## src/rtl/instr_dispatch_fsm_if.sv

```systemverilog
// Bus bundle for the instruction dispatch sequencer.
// Groups the start/length controls, the DDR refill handshake, the
// instruction-memory read port, the per-unit dispatch handshake and the
// status outputs.
//   master : the sequencer (drives req/addr/rd_en/instr_*/status)
//   slave  : the surrounding system (memory, loader, execution units)
interface instr_dispatch_fsm_if #(
  parameter int INSTR_W   = 64,
  parameter int ADDR_W    = 10,
  parameter int NUM_UNITS = 4
);
  logic                 acc_enable;
  logic [ADDR_W-1:0]    prog_len;
  logic                 i_mem_empty;
  logic                 ddr_fetch_req;
  logic                 ddr_fetch_ack;
  logic [ADDR_W-1:0]    i_mem_addr;
  logic                 i_mem_rd_en;
  logic [INSTR_W-1:0]   i_mem_din;
  logic [INSTR_W-1:0]   instr_data;
  logic [NUM_UNITS-1:0] instr_valid;
  logic [NUM_UNITS-1:0] instr_ready;
  logic [NUM_UNITS-1:0] unit_done;
  logic                 busy;
  logic                 prog_done;
  logic                 err_bad_unit;
  logic [ADDR_W:0]      instr_count;

  modport master (
    input  acc_enable, prog_len, i_mem_empty, ddr_fetch_ack, i_mem_din,
           instr_ready, unit_done,
    output ddr_fetch_req, i_mem_addr, i_mem_rd_en, instr_data, instr_valid,
           busy, prog_done, err_bad_unit, instr_count
  );

  modport slave (
    output acc_enable, prog_len, i_mem_empty, ddr_fetch_ack, i_mem_din,
           instr_ready, unit_done,
    input  ddr_fetch_req, i_mem_addr, i_mem_rd_en, instr_data, instr_valid,
           busy, prog_done, err_bad_unit, instr_count
  );
endinterface

```

## src/rtl/instr_dispatch_fsm.sv

```systemverilog
// Top-level instruction sequencer.
// Fetches instructions from the instruction memory (refilling it from DDR
// when empty), decodes the 4-bit unit field in the top bits, dispatches each
// instruction to one execution unit over valid/ready, waits for that unit's
// done pulse and moves on until prog_len instructions or a HALT (unit 4'hF).
// Ports:
//   clk  : clock
//   rst  : synchronous, active-high reset
//   bus  : instr_dispatch_fsm_if.master (memory, DDR refill, dispatch, status)
module instr_dispatch_fsm #(
  parameter int INSTR_W   = 64,
  parameter int ADDR_W    = 10,
  parameter int NUM_UNITS = 4
) (
  input  logic                  clk,
  input  logic                  rst,
  instr_dispatch_fsm_if.master  bus
);

  typedef enum logic [3:0] {
    S_IDLE, S_CHK, S_LOAD, S_RD, S_CAP, S_DEC, S_DSP, S_EXE, S_ADV, S_FIN
  } state_t;

  localparam logic [ADDR_W:0]   COUNT_ONE = 1;
  localparam logic [ADDR_W-1:0] ADDR_ONE  = 1;
  // prog_len == 0 stands for a full memory of 2**ADDR_W instructions
  localparam logic [ADDR_W:0]   COUNT_FULL = {1'b1, {ADDR_W{1'b0}}};

  state_t               state, state_next;
  logic [3:0]           unit;
  logic [NUM_UNITS-1:0] unit_sel;
  logic                 unit_halt;
  logic                 unit_ok;
  logic [ADDR_W:0]      count_inc;
  logic [ADDR_W:0]      count_target;
  logic                 last_instr;

  // The unit field is taken from the captured instruction, which stays
  // stable from DEC through EXE, so the selection needs no extra register.
  assign unit      = bus.instr_data[INSTR_W-1 -: 4];
  assign unit_halt = (unit == 4'hF);
  assign unit_ok   = (unit < 4'(NUM_UNITS));

  always_comb begin
    unit_sel = '0;
    for (int i = 0; i < NUM_UNITS; i++) unit_sel[i] = (unit == 4'(i));
  end

  assign count_inc    = bus.instr_count + COUNT_ONE;
  assign count_target = (bus.prog_len == '0) ? COUNT_FULL : {1'b0, bus.prog_len};
  assign last_instr   = (count_inc == count_target);

  always_ff @(posedge clk) begin
    if (rst) state <= S_IDLE;
    else     state <= state_next;
  end

  // Next state and the state-decoded outputs. Decoding req/valid from the
  // state means a reset drops them as soon as the state returns to IDLE.
  always_comb begin
    state_next        = state;
    bus.ddr_fetch_req = 1'b0;
    bus.i_mem_rd_en   = 1'b0;
    bus.instr_valid   = '0;
    bus.busy          = (state != S_IDLE);
    bus.prog_done     = 1'b0;
    case (state)
      S_IDLE: if (bus.acc_enable) state_next = S_CHK;
      S_CHK:  state_next = bus.i_mem_empty ? S_LOAD : S_RD;
      S_LOAD: begin
        bus.ddr_fetch_req = 1'b1;
        if (bus.ddr_fetch_ack) state_next = S_CHK;
      end
      S_RD: begin
        bus.i_mem_rd_en = 1'b1;
        state_next      = S_CAP;
      end
      S_CAP: state_next = S_DEC;
      S_DEC: begin
        if (unit_halt)    state_next = S_FIN;
        else if (unit_ok) state_next = S_DSP;
        else              state_next = S_ADV;
      end
      S_DSP: begin
        bus.instr_valid = unit_sel;
        if (|(bus.instr_ready & unit_sel)) state_next = S_EXE;
      end
      // done is only looked at here, so a done coincident with the
      // transfer cycle in DSP is never taken as completion
      S_EXE: if (|(bus.unit_done & unit_sel)) state_next = S_ADV;
      S_ADV: state_next = last_instr ? S_FIN : S_CHK;
      S_FIN: begin
        bus.prog_done = 1'b1;
        state_next    = S_IDLE;
      end
      default: state_next = S_IDLE;
    endcase
  end

  always_ff @(posedge clk) begin
    if (rst) begin
      bus.i_mem_addr   <= '0;
      bus.instr_data   <= '0;
      bus.instr_count  <= '0;
      bus.err_bad_unit <= 1'b0;
    end else begin
      case (state)
        S_IDLE: begin
          if (bus.acc_enable) begin
            bus.i_mem_addr   <= '0;
            bus.instr_count  <= '0;
            bus.err_bad_unit <= 1'b0;
          end
        end
        S_CAP: bus.instr_data <= bus.i_mem_din;
        S_DEC: begin
          // HALT counts as a completed instruction; a bad unit code is
          // counted later in ADV like any completed instruction
          if (unit_halt)     bus.instr_count  <= count_inc;
          else if (!unit_ok) bus.err_bad_unit <= 1'b1;
        end
        S_ADV: begin
          bus.instr_count <= count_inc;
          // address wraps naturally at 2**ADDR_W
          if (!last_instr) bus.i_mem_addr <= bus.i_mem_addr + ADDR_ONE;
        end
        S_FIN: bus.i_mem_addr <= '0;
        default: ;
      endcase
    end
  end

endmodule

```

## src/flat_wrapper.sv

```systemverilog
// flat-port wrapper written by rule: the top's interface ports become plain ports
module instr_dispatch_fsm_flat 
#(
  parameter int INSTR_W   = 64,
  parameter int ADDR_W    = 10,
  parameter int NUM_UNITS = 4
)
  (clk, rst, bus_acc_enable, bus_prog_len, bus_i_mem_empty, bus_ddr_fetch_ack, bus_i_mem_din, bus_instr_ready, bus_unit_done, bus_ddr_fetch_req, bus_i_mem_addr, bus_i_mem_rd_en, bus_instr_data, bus_instr_valid, bus_busy, bus_prog_done, bus_err_bad_unit, bus_instr_count);
  instr_dispatch_fsm_if #(.INSTR_W(INSTR_W), .ADDR_W(ADDR_W), .NUM_UNITS(NUM_UNITS)) bus_i ();
  input  logic clk;
  input  logic rst;
  input wire logic [$bits(bus_i.acc_enable)-1:0] bus_acc_enable;
  input wire logic [$bits(bus_i.prog_len)-1:0] bus_prog_len;
  input wire logic [$bits(bus_i.i_mem_empty)-1:0] bus_i_mem_empty;
  input wire logic [$bits(bus_i.ddr_fetch_ack)-1:0] bus_ddr_fetch_ack;
  input wire logic [$bits(bus_i.i_mem_din)-1:0] bus_i_mem_din;
  input wire logic [$bits(bus_i.instr_ready)-1:0] bus_instr_ready;
  input wire logic [$bits(bus_i.unit_done)-1:0] bus_unit_done;
  output wire logic [$bits(bus_i.ddr_fetch_req)-1:0] bus_ddr_fetch_req;
  output wire logic [$bits(bus_i.i_mem_addr)-1:0] bus_i_mem_addr;
  output wire logic [$bits(bus_i.i_mem_rd_en)-1:0] bus_i_mem_rd_en;
  output wire logic [$bits(bus_i.instr_data)-1:0] bus_instr_data;
  output wire logic [$bits(bus_i.instr_valid)-1:0] bus_instr_valid;
  output wire logic [$bits(bus_i.busy)-1:0] bus_busy;
  output wire logic [$bits(bus_i.prog_done)-1:0] bus_prog_done;
  output wire logic [$bits(bus_i.err_bad_unit)-1:0] bus_err_bad_unit;
  output wire logic [$bits(bus_i.instr_count)-1:0] bus_instr_count;
  assign bus_i.acc_enable = bus_acc_enable;
  assign bus_i.prog_len = bus_prog_len;
  assign bus_i.i_mem_empty = bus_i_mem_empty;
  assign bus_i.ddr_fetch_ack = bus_ddr_fetch_ack;
  assign bus_i.i_mem_din = bus_i_mem_din;
  assign bus_i.instr_ready = bus_instr_ready;
  assign bus_i.unit_done = bus_unit_done;
  assign bus_ddr_fetch_req = bus_i.ddr_fetch_req;
  assign bus_i_mem_addr = bus_i.i_mem_addr;
  assign bus_i_mem_rd_en = bus_i.i_mem_rd_en;
  assign bus_instr_data = bus_i.instr_data;
  assign bus_instr_valid = bus_i.instr_valid;
  assign bus_busy = bus_i.busy;
  assign bus_prog_done = bus_i.prog_done;
  assign bus_err_bad_unit = bus_i.err_bad_unit;
  assign bus_instr_count = bus_i.instr_count;
  instr_dispatch_fsm #(.INSTR_W(INSTR_W), .ADDR_W(ADDR_W), .NUM_UNITS(NUM_UNITS)) u_core (.clk(clk), .rst(rst), .bus(bus_i));
endmodule
```

## config.mk

```make
export PLATFORM = ihp-sg13g2
export DESIGN_NAME = instr_dispatch_fsm_flat
export DESIGN_NICKNAME = d
export VERILOG_FILES = /design/src/rtl/instr_dispatch_fsm_if.sv /design/src/rtl/instr_dispatch_fsm.sv /design/src/flat_wrapper.sv
export SDC_FILE = /design/constraint.sdc
export NUM_CORES = 1
export LEC_CHECK = 0
export ABC_AREA = 1
export BUFFER_PORTS_ARGS = -buffer_cell sg13g2_buf_4
export CAP_MARGIN = 0
export CORE_MARGIN = 35
export CORE_UTILIZATION = 50
export CTS_CLUSTER_SIZE = 5
export DETAILED_ROUTE_END_ITERATION = 10
export PLACE_DENSITY_LB_ADDON = 0.12
export REMOVE_ABC_BUFFERS = 1
export SYNTH_ARGS = -nofsm -noshare
export SYNTH_HDL_FRONTEND = slang
export SYNTH_SLANG_ARGS = --single-unit
```

## constraint.sdc

```tcl
create_clock -name clk -period 1.8 [get_ports clk]
set_clock_uncertainty 0.1 [all_clocks]
set_input_delay 0.09 -clock clk [delete_from_list [all_inputs] [get_ports clk]]
set_output_delay 0.09 -clock clk [all_outputs]
set_load 0.02 [all_outputs]
```

==> impl_metrics.tcl <==
set metrics [dict create \
    synth-seq-cells 90 \
    core_area_mm2 0.0160 \
    dr_wl_metal4_um 1230 \
    cts-htree-levels 4 \
    gp_congestion 0.599 \
    synth_ff_type "dfrbpq_1" \
    grt_pass1_vias 5278 \
    drt-metal2-wl_um 15100 \
    clk_root_buffer_cell "buf_4" \
    p_clk_share_pct 15.8 \
    io_buffer_count 180 \
    design.die.area_mm2 0.0395 \
    avgSynthCellArea_um2 14.6 \
    min_path_cells 5 \
    clk_latency_ps 340 \
    first_iter_violations 429 \
    arrival_ps 1890 \
    seqPwrFrac_pct 49.7 \
    worst_pin_slew_ps 250 \
    rsz0062_at_grt "yes" \
    drc 0 \
    fin_crit_sh_pct 98.7 \
    ir_drop_mv 12.5 \
    num_vias 5281 \
    path_max_fanout 5 \
    dpl.hpwl_um 19700 \
    max_freq_ghz 0.563 \
    ys_seq_area_share_pct 53.2 \
    post_drt_wl_per_cell_um 29.2 \
    fillers 556 \
    wl_metal3_um 11700 \
    violations "max-fanout violations" \
    diodes 0 \
    leakage_uw 0.300 \
    grt_pass1_wl_um 40200 \
    comb_power_share_pct 34.6 \
    internal-power_uw 5400 \
    r2r_cells 14 \
    grt_max_degree 17 \
    die_w_um 199 \
    finalSetupViolCount 0 \
    cp-start-kind "flip-flop" \
    synthCells 569 \
    clock-sinks 90 \
    drive_gt1_share_pct 23.5 \
    max_cap_viol_count 0 \
    yosys_warnings 1 \
    routed_wl_um 28100 \
    hold_violations 0 \
    first_pass_iters 4 \
    syn-cell-area_mm2 0.00828 \
    p_total_uw 7690 \
    initial_core_util_pct 51.6 \
    dp_cells 861 \
    netlist-cell-type-count 25 \
    critPathKind "reg -> reg" \
    status "complete, but fails checks" \
    layout.nets 1045 \
    antenna_left 0 \
    grt_usage_pct 9.30 \
    p_sw_share_pct 29.8 \
    fin_cells 962 \
    fin_crit_ps 1780 \
    clkTransAtPathRegs_ps 30 \
    hp-class "in -> reg" \
    final_cell_mix "182 x buf_4, 114 x inv_1, 90 x tiehi, 88 x dfrbpq_1, 76 x a21oi_1" \
    layout_commonest_cell "buf_4" \
    drv_fanout 1 \
    worst_setup_path_end_kind "flip-flop" \
    io_pins 181 \
    rows 33 \
    antenna_found_initial 0 \
    slew_headroom_pct 90.0 \
    die_y_um 199 \
    tap_cells 0 \
    area_growth_pct 61.8 \
    cts_tree "built" \
    cts_buffers 17 \
    clockBufferDepth 2 \
    hold_ws_ps 27.4 \
    crit_required_ps 1910 \
    slew_viol_final 0 \
    viasPerCell 5.49 \
    switchingPower_uw 2300 \
    overflow 0 \
    p_per_area_mw_per_mm2 574 \
]
sequential cells by signal, indices dropped and copies added, names as in the netlist:
name,flops
u_core.bus.err_bad_unit,1
u_core.bus.instr_data,64
u_core.bus.i_mem_addr,10
u_core.bus.instr_count,11
u_core.state,4
power groups by stage:
stage          sequential (uW)  combinational, uW  clock (uW)
6_report                  3820               2660        1210
5_1_grt                   3870               2890        1300
4_1_cts                   3790               2510        1220
3_5_place_dp              3820               2380           0
3_3_place_gp              3800               2320           0
2_1_floorplan             4070                864           0
per-stage QoR:
stage                     TNS [ps]  instance area [um^2]  util, %  setup slack (ps)
after detailed placement     -1020                 11700     72.9              -163
after global placement       -63.3                 11700     72.9             -21.5
after CTS                        0                 13300     83.0              6.57
after floorplan             -64670                  8700        -             -1000
final                            0                 13400     83.5              22.9
after global routing         -1040                 13400     83.5              -124
logic make-up (layout without fill, tap and decap cells):
group,after synthesis,in the layout,synth area share (%)
compound gates,152,152,16.8
other cells,1,90,0.0876
flops,90,90,53.2
buf+inv,139,443,10.1
simple gates,173,173,17.3
xor+xnor,14,14,2.45
worst max-delay path: stages (launching register included):
cell	delay (ps)
dfrbpq_2	210
nand2_2	70
nor3_2	130
nand4_1	120
buf_4	120
nor3_2	120
nand2_1	120
nand2_1	70
nand3_1	70
nand2_1	50
nand3_1	160
buf_2	150
nand3_1	50
nand2_1	60
nor2_1	60
final cells by class:
cell class	instances	area (um^2)	area share (%)
flip-flops and latches	90	4410	32.9
inverters	110	606	4.52
tie cells	90	653	4.87
clock buffers	17	392	2.92
clock inverters	6	32.7	0.244
multi-input cells	339	3070	22.9
repair buffers	310	4230	31.6
worst paths after layout:
kind,startpoint,endpoint,slack (ps)
min reg2reg,u_core.bus.instr_data[31],u_core.bus.instr_data[31],190
max reg2reg,u_core.bus.instr_count[0],u_core.bus.i_mem_addr[6],20
min,bus_i_mem_empty,u_core.state[0],30
max,u_core.bus.instr_count[0],u_core.bus.i_mem_addr[6],20
synthesized netlist by cell type (all sizes together), types with 4 or more instances:
master | number | share of area (%)
xnor2 | 11 | 1.9
a21oi | 76 | 8.3
nand2 | 48 | 4.2
a22oi | 8 | 1.0
inv | 110 | 7.2
nor2 | 55 | 4.8
nand4 | 4 | 0.53
nor4 | 4 | 0.53
dfrbpq | 90 | 53
nor2b | 5 | 0.55
nand3 | 25 | 2.7
o21ai | 68 | 7.4
buf | 29 | 2.8
nand2b | 14 | 1.5
nor3 | 15 | 2.0
routing by layer:
layer	share of wire (%)	vias to the layer above	global-route usage, %
Metal2	54	2483	24.2
Metal3	42	209	13.8
Metal4	4.4	4	0.245
Metal5	0.057	-	0
Metal1	-	2585	-
timing repair:
item,in CTS,in global routing
gates resized for setup,3,17
setup endpoints to repair,11,20
pin swaps,4,7
endpoints found under the hold margin,74,0
setup buffers,6,4
hold buffers,69,0
(Power assumes the default switching activity.)
